## config.mk

```make
export PLATFORM = ihp-sg13g2
export DESIGN_NAME = clock_period_meter
export DESIGN_NICKNAME = d
export VERILOG_FILES = /design/src/rtl/clock_meter_pkg.sv /design/src/rtl/sync_edge_detect.sv /design/src/rtl/clock_period_meter.sv
export SDC_FILE = /design/constraint.sdc
export NUM_CORES = 1
export LEC_CHECK = 0
export ABC_CLOCK_PERIOD_IN_PS = 1300
export BUFFER_PORTS_ARGS = -buffer_cell sg13g2_buf_2
export CORE_MARGIN = 24
export CORE_UTILIZATION = 55
export DETAILED_ROUTE_END_ITERATION = 8
export GPL_ROUTABILITY_DRIVEN = 0
export PLACE_DENSITY = 0.84
export SLEW_MARGIN = 20
export SYNTH_ARGS = -nofsm -noshare
export SYNTH_HDL_FRONTEND = slang
export SYNTH_SLANG_ARGS = --single-unit
```

## constraint.sdc

```tcl
create_clock -name clk_FPGA -period 1.3 [get_ports clk_FPGA]
set_input_delay 0.26 -clock clk_FPGA [delete_from_list [all_inputs] [get_ports clk_FPGA]]
set_output_delay 0.26 -clock clk_FPGA [all_outputs]
set_load 0.005 [all_outputs]
```

## src/rtl/clock_meter_pkg.sv

```systemverilog
// clock_meter_pkg
//  Shared types and helpers for the clock measurement / clock divider slice.
//  - meas_state_t : measurement FSM state encoding
//  - CeilLog2     : ceiling of log2, used to size counters from frequencies
package clock_meter_pkg;

  typedef enum logic [1:0] {
    IDLE    = 2'd0,
    ARM     = 2'd1,
    MEASURE = 2'd2
  } meas_state_t;

  // Smallest r such that 2**r >= value (0 for value <= 1).
  function automatic int CeilLog2(input int value);
    int result;
    result = 0;
    for (int i = 0; i < 31; i++) begin
      if ((32'sd1 <<< i) < value) begin
        result = i + 1;
      end else begin
        result = result;
      end
    end
    return result;
  endfunction

endpackage

```

## src/rtl/sync_edge_detect.sv

```systemverilog
// sync_edge_detect
//  Brings an asynchronous level into the clk_FPGA domain and produces
//  single-cycle rise/fall pulses.
//  Ports:
//   clk_FPGA  in  reference clock
//   reset     in  asynchronous, active-low reset
//   async_in  in  asynchronous input level
//   level     out synchronized level, aligned with the rise/fall pulses
//   rise      out one-cycle pulse per 0->1 transition of async_in
//   fall      out one-cycle pulse per 1->0 transition of async_in
//  A transition on async_in shows up on rise/fall SYNC_STAGES+1 cycles later.
module sync_edge_detect #(
  parameter int SYNC_STAGES = 2
) (
  input  logic clk_FPGA,
  input  logic reset,
  input  logic async_in,
  output logic level,
  output logic rise,
  output logic fall
);

  logic [SYNC_STAGES-1:0] sync_r;
  logic                   prev_r;
  logic                   rise_r;
  logic                   fall_r;

  // Synchronizer chain, previous-level register and registered edge compare.
  always_ff @(posedge clk_FPGA or negedge reset) begin
    if (!reset) begin
      sync_r <= '0;
      prev_r <= 1'b0;
      rise_r <= 1'b0;
      fall_r <= 1'b0;
    end else begin
      sync_r <= {sync_r[SYNC_STAGES-2:0], async_in};
      prev_r <= sync_r[SYNC_STAGES-1];
      rise_r <= sync_r[SYNC_STAGES-1] & ~prev_r;
      fall_r <= ~sync_r[SYNC_STAGES-1] & prev_r;
    end
  end

  // prev_r updates on the same edge as the pulses, so it is the level they describe.
  assign level = prev_r;
  assign rise  = rise_r;
  assign fall  = fall_r;

endmodule

```

## src/rtl/clock_period_meter.sv

```systemverilog
// clock_period_meter
//  Measures the period and high time of a slow clock / square wave in
//  clk_FPGA cycles and flags loss of that clock.
//  Ports:
//   clk_FPGA      in  reference clock (REFERENCE_CLOCK Hz)
//   reset         in  asynchronous, active-low reset
//   enable        in  1 = measure, 0 = idle
//   clock_in      in  measured signal, asynchronous to clk_FPGA
//   period        out cycles between consecutive rising edges of clock_in
//   high_time     out cycles clock_in was high within that period
//   period_valid  out one-cycle pulse when period/high_time update
//   no_clock      out no rising edge seen within 2**NBITS_PERIOD-1 cycles
module clock_period_meter
  import clock_meter_pkg::*;
#(
  parameter int REFERENCE_CLOCK = 50_000_000,
  parameter int NBITS_PERIOD    = 24,
  parameter int SYNC_STAGES     = 2
) (
  input  logic                    clk_FPGA,
  input  logic                    reset,
  input  logic                    enable,
  input  logic                    clock_in,
  output logic [NBITS_PERIOD-1:0] period,
  output logic [NBITS_PERIOD-1:0] high_time,
  output logic                    period_valid,
  output logic                    no_clock
);

  localparam logic [NBITS_PERIOD-1:0] CNT_MAX = {NBITS_PERIOD{1'b1}};
  localparam logic [NBITS_PERIOD-1:0] CNT_ONE = {{(NBITS_PERIOD-1){1'b0}}, 1'b1};

  meas_state_t             state_r;
  meas_state_t             state_next_s;
  logic [NBITS_PERIOD-1:0] counter_r;
  logic [NBITS_PERIOD-1:0] high_shadow_r;
  logic [NBITS_PERIOD-1:0] period_r;
  logic [NBITS_PERIOD-1:0] high_time_r;
  logic                    period_valid_r;
  logic                    no_clock_r;

  logic level_s;
  logic rise_raw_s;
  logic fall_raw_s;
  logic rise_s;
  logic fall_s;
  logic at_max_s;

  logic start_s;
  logic publish_s;
  logic timeout_s;
  logic capture_s;

  sync_edge_detect #(
    .SYNC_STAGES (SYNC_STAGES)
  ) u_sync_edge_detect (
    .clk_FPGA (clk_FPGA),
    .reset    (reset),
    .async_in (clock_in),
    .level    (level_s),
    .rise     (rise_raw_s),
    .fall     (fall_raw_s)
  );

  // Pulses are only trusted when the aligned level agrees with their direction.
  assign rise_s   = rise_raw_s & level_s;
  assign fall_s   = fall_raw_s & ~level_s;
  assign at_max_s = (counter_r == CNT_MAX);

  // FSM state register.
  always_ff @(posedge clk_FPGA or negedge reset) begin
    if (!reset) begin
      state_r <= IDLE;
    end else begin
      state_r <= state_next_s;
    end
  end

  // FSM next-state logic; dropping enable always returns to IDLE.
  always_comb begin
    state_next_s = state_r;
    case (state_r)
      IDLE: begin
        if (enable) state_next_s = ARM;
        else        state_next_s = IDLE;
      end
      ARM: begin
        if (!enable)     state_next_s = IDLE;
        else if (rise_s) state_next_s = MEASURE;
        else             state_next_s = ARM;
      end
      MEASURE: begin
        // A rise on the max-count cycle wins over the timeout.
        if (!enable)        state_next_s = IDLE;
        else if (rise_s)    state_next_s = MEASURE;
        else if (at_max_s)  state_next_s = ARM;
        else                state_next_s = MEASURE;
      end
      default: state_next_s = IDLE;
    endcase
  end

  // FSM output decode: datapath strobes for the current state and edges.
  always_comb begin
    start_s   = 1'b0;
    publish_s = 1'b0;
    timeout_s = 1'b0;
    capture_s = 1'b0;
    case (state_r)
      IDLE: begin
        start_s = 1'b0;
      end
      ARM: begin
        if (enable) start_s = rise_s;
        else        start_s = 1'b0;
      end
      MEASURE: begin
        if (enable) begin
          publish_s = rise_s;
          timeout_s = ~rise_s & at_max_s;
          capture_s = fall_s;
        end else begin
          publish_s = 1'b0;
        end
      end
      default: start_s = 1'b0;
    endcase
  end

  // Cycle counter: 1 on the cycle after an accepted rise, 0 when not measuring.
  always_ff @(posedge clk_FPGA or negedge reset) begin
    if (!reset) begin
      counter_r <= '0;
    end else if (!enable) begin
      counter_r <= '0;
    end else if (start_s || publish_s) begin
      counter_r <= CNT_ONE;
    end else if (timeout_s) begin
      counter_r <= '0;
    end else if (state_r == MEASURE) begin
      counter_r <= counter_r + CNT_ONE;
    end else begin
      counter_r <= '0;
    end
  end

  // High-time shadow, captured on the falling edge inside a period.
  always_ff @(posedge clk_FPGA or negedge reset) begin
    if (!reset) begin
      high_shadow_r <= '0;
    end else if (capture_s) begin
      high_shadow_r <= counter_r;
    end else begin
      high_shadow_r <= high_shadow_r;
    end
  end

  // Result registers; only a completed period is ever published.
  always_ff @(posedge clk_FPGA or negedge reset) begin
    if (!reset) begin
      period_r       <= '0;
      high_time_r    <= '0;
      period_valid_r <= 1'b0;
    end else begin
      period_valid_r <= publish_s;
      if (publish_s) begin
        period_r    <= counter_r;
        high_time_r <= high_shadow_r;
      end else begin
        period_r    <= period_r;
        high_time_r <= high_time_r;
      end
    end
  end

  // Loss-of-clock flag: set on timeout, cleared by a result or by disabling.
  always_ff @(posedge clk_FPGA or negedge reset) begin
    if (!reset) begin
      no_clock_r <= 1'b0;
    end else if (!enable || publish_s) begin
      no_clock_r <= 1'b0;
    end else if (timeout_s) begin
      no_clock_r <= 1'b1;
    end else begin
      no_clock_r <= no_clock_r;
    end
  end

  assign period       = period_r;
  assign high_time    = high_time_r;
  assign period_valid = period_valid_r;
  assign no_clock     = no_clock_r;

endmodule

```

==> summary.md, run 1 <==
### Setup path
- **worst path arrival time** 1390 ps
- **reg2reg path depth** 6
- **flop-to-flop setup slack** 120 ps
- **endpoint of the most critical register-to-register path** counter_r[15]
- **worst setup path startpoint** counter_r[11]
- **data required time of the critical path** 1510 ps
- **cells traversed along the worst timing path** and4_2, nand3_1, buf_2, buf_1, or3_1, a21oi_1
- **Critical Path Max Stage Delay** 230 ps
- **Levels on crit path** 6
- **master of the slowest instance on the critical path** dfrbpq_1
- **worst r2r src** counter_r[11]
- **buffering stage count on the worst path with inverters included** 2
- **CP endpoint kind** flop
- **kind of critical path** reg2reg
- **critical path's top delay family** simple AND/OR/NAND/NOR gates
- **largest fanout on the critical path** 8
- **crit path launch type** flop

### Floorplan
- **Core Area** 13500 um^2
- **die boundary height** 167 um
- **tap cell instance count** 0
- **effective utilization at floorplan** 57.7%
- **I/O pin count** 54
- **die outline width** 167 um
- **die area** 27900 um^2
- **num rows** 30

### Worst hold path
- **critical hold path startpoint** enable
- **cell count of the worst hold path** 3
- **worst hold path class** in2reg
- **Hold Path End** state_r[1]

### Finish
- **sequential cell area** 5140 um^2
- **number of fill cells** 584
- **multi-input combinational cell area** 2450 um^2
- **synth-to-layout area growth** 16.0%
- **share of cells above drive strength 1** 21.7%
- **Antenna diodes** 0
- **post-layout net count** 427

### Place
- **sum of net half-perimeters after detailed placement** 9.33 mm
- **number of port buffers** 53

### Clock network
- **CTS tree** built
- **CTS sink cnt** 105
- **clock input transition at the sequential cells of the worst setup and hold paths** 40 ps
- **CTS HTree Levels** 4
- **buffer type at the clock tree root** buf_4
- **maximum clock path buffer count** 2
- **number of CTS-inserted buffers** 17
- **insertion delay to the later sink of the worst-skew pair** 340 ps

### Synthesis
- **multiplexer share of the synthesized area** 17.0%
- **XOR/XNOR Fraction of Synth Area** 2.79%
- **post-synth net total** 310
- **Yosys warning count** 1
- **compound-gate portion of the synthesized area** 2.33%
- **largest family of logic cells by synthesized area** multiplexers
- **synthesized area divided by synthesized cell count** 25.5 um^2
- **number of flip-flops and latches in the synthesized netlist** 105
- **Post-Synthesis Cell Area** 7790 um^2
- **Gate Count Post-Synth** 306
- **Unique masters post-synth** 29
- **part of the Yosys area used for sequential elements** 66.0%
- **area share of and/or/nand/nor cells after synthesis** 9.29%

### Power
- **cell area power density** 678 nW/um^2
- **static power due to leakage** 0.340 uW
- **Peak supply drop** 8.55 mV
- **total power after layout** 6130 uW

### Drt
- **DR vias/cell** 6.17
- **routed via count** 2640
- **wire length after detailed routing** 12.2 mm
- **remaining number of nets flagged by the antenna check after routing** 0
- **DRC violations left** 0
- **first drt pass iteration count** 4
- **first-iteration detailed-routing DRC count** 115
- **post-DR wirelength/cell** 28.4 um

### Run status
- **outcome** finished with violations
- **failing checks** fanout limit

### Global route
- **antenna violations before repair** 0
- **global router's overall resource usage** 6.13%
- **number of global-route vias before repair** 2844
- **pin count of the biggest net entering global routing** 17
- **global-route wire length before repair** 19.6 mm
- **leftover overflow at the end of global routing** 0

### Timing
- **maximum operating frequency** 849 MHz
- **Setup violations, final** 0
- **final critical delay including setup and external delays** 1180 ps
- **Clock Skew** 5.48 ps
- **hold_ws** 95.7 ps
- **final hold violation count** 0
- **Slew Limit Fails** 0
- **RSZ-0062 raised after global routing** false
- **pins over their fanout limit** 1
- **Setup TNS** 0 ps
- **post-route fraction of the period consumed by the critical path** 90.6%
- **headroom to the max-slew limit** 90.7%
- **worst slew pin tran** 234 ps

### Job
- **reported max-cap violation count** 0

worst register-to-register path, delay by kind of cell (launching register included):
kind                   cells  stage delay [ps]
and+or+nand+nor            3              500
buffers and inverters      2              250
AOI/OAI and AO/OA          1               70
DFF                        1              230
routing by layer:
| layer | wire [um] | part of all wire (%) | GRT usage (%) |
|---|---|---|---|
| Metal5 | 0 | 0 | 0 |
| Metal4 | 357 | 2.9 | 0.0477 |
| Metal3 | 5220 | 43 | 9.37 |
| Metal2 | 6590 | 54 | 15.8 |
area by class of cell:
type	instances	share of cell area (%)
clock buffer	17	4.33
sequential	105	56.9
inverter	6	0.361
clock inverter	7	0.421
timing repair buffer	111	10.9
multi-input combinational	182	27.1
cell families (layout without fill, tap and decap cells):
kind of cell,count (synthesis),in the layout
simple gates,74,74
mux,73,73
compound gates,20,20
buf+inv,19,141
xor+xnor,15,15
flops,105,105
power breakdown:
group,switching [uW],internal (uW)
Sequential,5.02,4370
Clock,740,945
Combinational,50.9,22.5
cell usage after synthesis:
library cell | number | area, um^2
and2_1 | 3 | 27.2
nor4_1 | 2 | 21.8
or2_1 | 1 | 9.07
nor2b_1 | 2 | 18.1
nor3_1 | 1 | 9.07
or3_1 | 3 | 38.1
nand2_1 | 8 | 58.1
or3_2 | 2 | 29.0
buf_4 | 2 | 29.0
nor3_2 | 1 | 16.3
nand2b_1 | 2 | 18.1
dfrbpq_1 | 105 | 5140
nand4_1 | 8 | 87.1
xnor2_1 | 7 | 102
o21ai_1 | 11 | 99.8
buf_2 | 5 | 45.4
mux2_2 | 2 | 39.9
nor2_1 | 21 | 152
and4_1 | 5 | 72.6
xor2_1 | 8 | 116
buf_8 | 3 | 70.8
or4_1 | 1 | 14.5
and4_2 | 1 | 16.3
nand3_1 | 8 | 72.6
buf_1 | 3 | 21.8
nand3b_1 | 5 | 63.5
inv_1 | 6 | 32.7
a21oi_1 | 9 | 81.6
mux2_1 | 71 | 1290
sequential cells by signal (all words and copies together) (netlist names):
signal                     flops
u_sync_edge_detect.rise        1
no_clock                       1
period                        24
high_time                     24
u_sync_edge_detect.level       1
high_shadow_r                 24
period_valid                   1
counter_r                     24
u_sync_edge_detect.sync_r      2
state_r                        2
u_sync_edge_detect.fall        1
cell usage in the layout, fill, tap and decap left out:
master / instances
a21oi_1: 9
and2_1: 3
and4_1: 5
and4_2: 1
buf_1: 40
buf_2: 64
buf_4: 6
buf_8: 17
dfrbpq_1: 105
dlygate4sd3_1: 1
inv_1: 13
mux2_1: 71
mux2_2: 2
nand2_1: 8
nand2b_1: 2
nand3_1: 8
nand3b_1: 5
nand4_1: 8
nor2_1: 21
nor2b_1: 2
nor3_1: 1
nor3_2: 1
nor4_1: 2
o21ai_1: 11
or2_1: 1
or3_1: 3
or3_2: 2
or4_1: 1
xnor2_1: 7
xor2_1: 8
what timing repair did:
action / 4_1_cts / 5_1_grt
setup buffers: 0 / 3
gates resized for setup: 0 / 1
hold buffers: 1 / 0
setup endpoints to repair: 0 / 4
endpoints found under the hold margin: 1 / 0
how the worst max path moves through the flow:
stage / endpoint / slack, ps
floorplan: counter_r[22] / 220
CTS: counter_r[14] / 70
global route: period[8] / 30
finish: counter_r[15] / 120
global placement: high_time[13] / 100
detailed placement: period[8] / 60
per-stage QoR:
stage | util, % | area [um^2] | instances | setup slack, ps
floorplan | - | 7790 | 306 | 225
global placement | 63.4 | 8550 | 400 | 97.5
detailed placement | 63.4 | 8550 | 400 | 56.9
CTS | 66.7 | 9000 | 425 | 72.5
global route | 67.0 | 9040 | 428 | 28.8
finish | 67.0 | 9040 | 428 | 122
No activity file was read; power rests on OpenSTA's default activity.
==> run 2, diff against run 1 <==
Settings changed: CORE_UTILIZATION 55 to 35, PLACE_DENSITY 0.84 to 0.59, SETUP_SLACK_MARGIN set to 0.5.
==> summary.md, run 2 (synthesis results as in run 1) <==
### Run status
- **outcome** finished with violations
- **failing checks** fanout limit

### Setup path
- **endpoint of the most critical register-to-register path** counter_r[21]
- **reg2reg path depth** 6
- **kind of critical path** reg2reg
- **data required time of the critical path** 1480 ps
- **largest fanout on the critical path** 5
- **crit path launch type** flop
- **worst path arrival time** 1240 ps
- **flop-to-flop setup slack** 230 ps
- **CP endpoint kind** flop
- **worst r2r src** counter_r[11]

### Finish
- **most common cell after layout, fill and taps aside** buf_1
- **share of cells above drive strength 1** 36.0%
- **commonest cells after routing, fill and taps aside** buf_1, dfrbpq_1, buf_2
- **Antenna diodes** 0
- **final cell utilization of the core** 50.6%
- **post-layout net count** 510
- **final cell count without fillers** 519
- **synth-to-layout area growth** 38.8%

### Timing
- **Setup TNS** 0 ps
- **headroom to the max-slew limit** 90.9%
- **Slew Limit Fails** 0
- **RSZ-0062 raised after global routing** true
- **Clock Skew** 8.95 ps
- **final hold violation count** 0
- **worst slew pin tran** 227 ps
- **post-route fraction of the period consumed by the critical path** 82.0%
- **Setup violations, final** 0
- **pins over their fanout limit** 1
- **final critical delay including setup and external delays** 1070 ps
- **maximum operating frequency** 938 MHz
- **slack of the critical path** 234 ps

### Worst hold path
- **worst hold path class** in2reg
- **critical hold path startpoint** clock_in
- **Hold Path End** u_sync_edge_detect.sync_r[0]
- **cell count of the worst hold path** 1

### Global route
- **pin count of the biggest net entering global routing** 17
- **number of global-route vias before repair** 3191
- **antenna violations before repair** 0
- **global router's overall resource usage** 5.00%
- **leftover overflow at the end of global routing** 0
- **global-route wire length before repair** 22.1 mm

### Power
- **total power after layout** 7360 uW
- **cell area power density** 680 nW/um^2
- **static power due to leakage** 0.755 uW
- **Peak supply drop** 10.1 mV

### Clock network
- **maximum clock path buffer count** 2
- **CTS HTree Levels** 4
- **CTS tree** built
- **number of CTS-inserted buffers** 17
- **buffer type at the clock tree root** buf_8
- **Post-CTS Hold Fix Bufs** 0
- **clock input transition at the sequential cells of the worst setup and hold paths** 30 ps
- **CTS sink cnt** 105
- **insertion delay to the later sink of the worst-skew pair** 300 ps

### Drt
- **post-DR wirelength/cell** 27.6 um
- **DRC violations left** 0
- **remaining number of nets flagged by the antenna check after routing** 0
- **first-iteration detailed-routing DRC count** 147
- **first drt pass iteration count** 4
- **wire length after detailed routing** 14.3 mm
- **routed via count** 2971
- **DR vias/cell** 5.72

### Floorplan
- **I/O pin count** 54
- **die area** 38900 um^2
- **die outline width** 197 um
- **effective utilization at floorplan** 36.5%
- **tap cell instance count** 0
- **num rows** 38
- **Core Area** 21400 um^2
- **die boundary height** 197 um

### Place
- **sum of net half-perimeters after detailed placement** 9.33 mm
- **total placed cells including tap cells** 391
- **post-placement worst setup slack** 69.3 ps
- **number of port buffers** 53

### Job
- **reported max-cap violation count** 0

[run 2: cell types whose count changed in the layout (fill, tap and decap cells not counted), sizes merged]
cell,change
dlygate4sd3,-1
buf,+92
[run 2: worst max-delay path: stages, from the launching register on]
cell	delay (ps)
dfrbpq_2	190
and4_2	210
nand3_1	110
buf_2	130
buf_8	90
or3_2	160
a21oi_2	60
[run 2: power by group]
part	total [uW]	switching, uW	internal, uW
clock network	2880	954	1930
logic	88.8	58.1	30.6
registers	4390	4.88	4380
[run 2: through the flow]
step,area [um^2],hold WS [ps]
2_1_floorplan,7970,184
3_3_place_gp,8620,185
3_5_place_dp,8630,186
4_1_cts,10500,38.3
5_1_grt,10800,30.7
6_report,10800,54.4
[run 2: worst max-delay path by stage]
stage	startpoint	endpoint	slack (ps)	cells past startpoint
final	counter_r[11]	counter_r[21]	230	6
after global routing	counter_r[3]	counter_r[22]	180	7
after CTS	counter_r[3]	counter_r[23]	230	5
after detailed placement	enable	period[22]	70	6
after global placement	enable	period[22]	90	6
after floorplan	enable	high_shadow_r[0]	230	4
[run 2: per-layer routing]
layer | vias to the layer above | wire [um] | global-route usage, % | part of all wire [%]
Metal5 | - | 8 | 0 | 0.056
Metal4 | 2 | 355 | 0.136 | 2.5
Metal3 | 62 | 6230 | 7.97 | 43
Metal2 | 1317 | 7740 | 12.4 | 54
Metal1 | 1590 | - | - | -
[run 2: what timing repair did]
item / CTS / global route
pin swaps: 17 / 16
setup endpoints to repair: 156 / 163
resized for setup: 62 / 37
gates cloned: 0 / 0
setup buffers: 77 / 19
[run 2: cell type report]
cell class | instances | area, um^2
multi-input combinational | 182 | 2560
sequential | 105 | 5200
clock buffer | 25 | 807
fill | 1145 | 10600
clock inverter | 7 | 38.1
timing repair buffer | 194 | 2180
inverter | 6 | 32.7
==> run 3, diff against run 2 <==
Settings changed: ABC_AREA set to 1, ABC_CLOCK_PERIOD_IN_PS 1300 to 900, PLACE_DENSITY 0.59 to 0.61.
Clock period 1.3 ns to 0.9 ns, I/O delays scaled along.
==> summary.md, run 3 <==
### Synthesis
- **cell types with the largest area share after synthesis** dfrbpq_1, mux2_1, nor2_1
- **Yosys warning count** 1
- **cell type contributing the most total cell area after synthesis** dfrbpq_1
- **number of flip-flops and latches in the synthesized netlist** 105
- **Unique masters post-synth** 18
- **most used flip-flop cell after synthesis** dfrbpq_1
- **Post-Synthesis Cell Area** 7490 um^2
- **post-synth net total** 375
- **Gate Count Post-Synth** 371
- **part of the Yosys area used for sequential elements** 68.6%
- **most frequent cells after synthesis** dfrbpq_1, nor2_1, inv_1, nand2_1, o21ai_1
- **most numerous cell in the Yosys netlist** dfrbpq_1
- **fraction of synthesized cell area taken by the top area cell type** 68.6%
- **synthesized area divided by synthesized cell count** 20.2 um^2

### Floorplan
- **effective utilization at floorplan** 35.8%
- **num rows** 38
- **Core Area** 21000 um^2
- **die boundary height** 194 um
- **tap cell instance count** 0
- **die area** 37800 um^2
- **die outline width** 194 um
- **I/O pin count** 54

### Clock network
- **maximum clock path buffer count** 2
- **clock input transition at the sequential cells of the worst setup and hold paths** 30 ps
- **CTS tree** built
- **CTS HTree Levels** 4
- **insertion delay to the later sink of the worst-skew pair** 290 ps
- **buffer type at the clock tree root** buf_8
- **CTS sink cnt** 105
- **number of CTS-inserted buffers** 17

### Place
- **number of port buffers** 53
- **Placed Instance Area** 9060 um^2
- **sum of net half-perimeters after detailed placement** 9.54 mm

### Timing
- **post-route fraction of the period consumed by the critical path** 161%
- **Setup violations, final** 98
- **maximum operating frequency** 690 MHz
- **Clock Skew** 3.70 ps
- **worst slew pin tran** 169 ps
- **Slew Limit Fails** 0
- **final hold violation count** 1
- **headroom to the max-slew limit** 93.2%
- **slack of the critical path** -549 ps
- **pins over their fanout limit** 1
- **hold_ws** -23.9 ps
- **Setup TNS** -14980 ps
- **final critical delay including setup and external delays** 1450 ps
- **RSZ-0062 raised after global routing** true

### Finish
- **commonest cells after routing, fill and taps aside** buf_1, dfrbpq_1, buf_2
- **sequential cell area** 5180 um^2
- **most common cell after layout, fill and taps aside** buf_1
- **multi-input combinational cell area** 2350 um^2
- **share of cells above drive strength 1** 38.7%
- **Antenna diodes** 0
- **Finished Cell Area** 11700 um^2
- **number of fill cells** 1090
- **synth-to-layout area growth** 56.1%
- **post-layout net count** 638

### Setup path
- **kind of critical path** reg2reg
- **largest fanout on the critical path** 2
- **CP endpoint kind** flop
- **reg2reg path depth** 16
- **crit path launch type** flop
- **worst path arrival time** 1610 ps
- **data required time of the critical path** 1070 ps

### Drt
- **remaining number of nets flagged by the antenna check after routing** 0
- **post-DR wirelength/cell** 22.3 um
- **first-iteration detailed-routing DRC count** 138
- **wire length after detailed routing** 14.3 mm
- **DR vias/cell** 5.16
- **routed via count** 3295
- **first drt pass iteration count** 4
- **DRC violations left** 0

### Global route
- **number of global-route vias before repair** 3440
- **global router's overall resource usage** 4.99%
- **antenna violations before repair** 0
- **global-route wire length before repair** 21.5 mm
- **pin count of the biggest net entering global routing** 17
- **leftover overflow at the end of global routing** 0

### Run status
- **outcome** finished with violations
- **failing checks** hold timing, fanout limit, setup timing

### Power
- **cell area power density** 940 nW/um^2
- **total power after layout** 11000 uW
- **Peak supply drop** 9.75 mV
- **static power due to leakage** 0.688 uW

### Worst hold path
- **worst hold path class** in2reg
- **cell count of the worst hold path** 1

### Job
- **reported max-cap violation count** 0

==> run 3: cell count changes in the layout (fill, tap and decap cells not counted), moves of 19 or more <==
cell     before  now
buf_1        94  139
inv_1        13   38
mux2_1       71   24
nor2_2       11   34
a21oi_2       3   22
==> run 3: final timing paths <==
kind                                                 to                    startpoint  slack [ps]
min in group asynchronous                    period[19]                         reset         120
max in group asynchronous             high_shadow_r[15]                         reset         530
min                        u_sync_edge_detect.sync_r[0]                      clock_in         -20
min reg2reg                u_sync_edge_detect.sync_r[1]  u_sync_edge_detect.sync_r[0]         190
max                                        counter_r[4]                  counter_r[1]        -550
max reg2reg                                counter_r[4]                  counter_r[1]        -550
==> run 3: final cells by class <==
class / instances / share of cell area (%)
sequential: 105 / 44.3
inverter: 40 / 2.06
multi-input combinational: 210 / 20.1
clock buffer: 17 / 6.41
timing repair buffer: 260 / 26.9
clock inverter: 7 / 0.326
==> run 3: cells by family after synthesis <==
kind of cell           after synthesis  synth area share, %
AOI/OAI and AO/OA                   55                 6.66
buffers and inverters               56                 4.46
DFF                                105                 68.6
muxes                               24                 5.81
and+or+nand+nor                    131                 14.4
==> run 3: repair_timing <==
item | in CTS | in global routing
pin swaps | 13 | 16
setup buffers | 71 | 25
endpoints found under the setup margin | 230 | 160
hold endpoints to repair | 1 | 1
gates cloned | 0 | 0
gates resized for setup | 98 | 59
==> run 3: where the power goes <==
group          switching (uW)  internal (uW)  total [uW]
registers                44.6           6470        6510
clock network            1330           2680        4010
logic                     206            260         466
total                    1580           9410       11000
==> run 3: metrics by stage <==
stage / worst slack [ps] / cells / util (%)
2_1_floorplan: -575 / 371 / -
3_3_place_gp: -433 / 519 / 43.2
3_5_place_dp: -487 / 519 / 43.2
4_1_cts: -479 / 614 / 52.7
5_1_grt: -654 / 639 / 55.8
6_report: -549 / 639 / 55.8
==> run 3: layer usage <==
| metal | routed length, um | GRT usage, % | vias to the layer above |
|---|---|---|---|
| Metal3 | 5890 | 7.82 | 37 |
| Metal5 | 0 | 0 | - |
| Metal2 | 8140 | 12.7 | 1420 |
| Metal4 | 251 | 0 | 0 |
| Metal1 | - | - | 1838 |
==> run 3: critical path, stage by stage, from the launching register on <==
cell and delay (ps):
dfrbpq_2 180, nand3_1 120, buf_1 100, buf_1 60, buf_1 60, buf_1 70
buf_1 70, buf_1 70, buf_1 70, buf_1 60, buf_1 60, buf_1 60
buf_1 60, buf_2 90, nor2_2 80, nor2_2 50, nor3_2 60
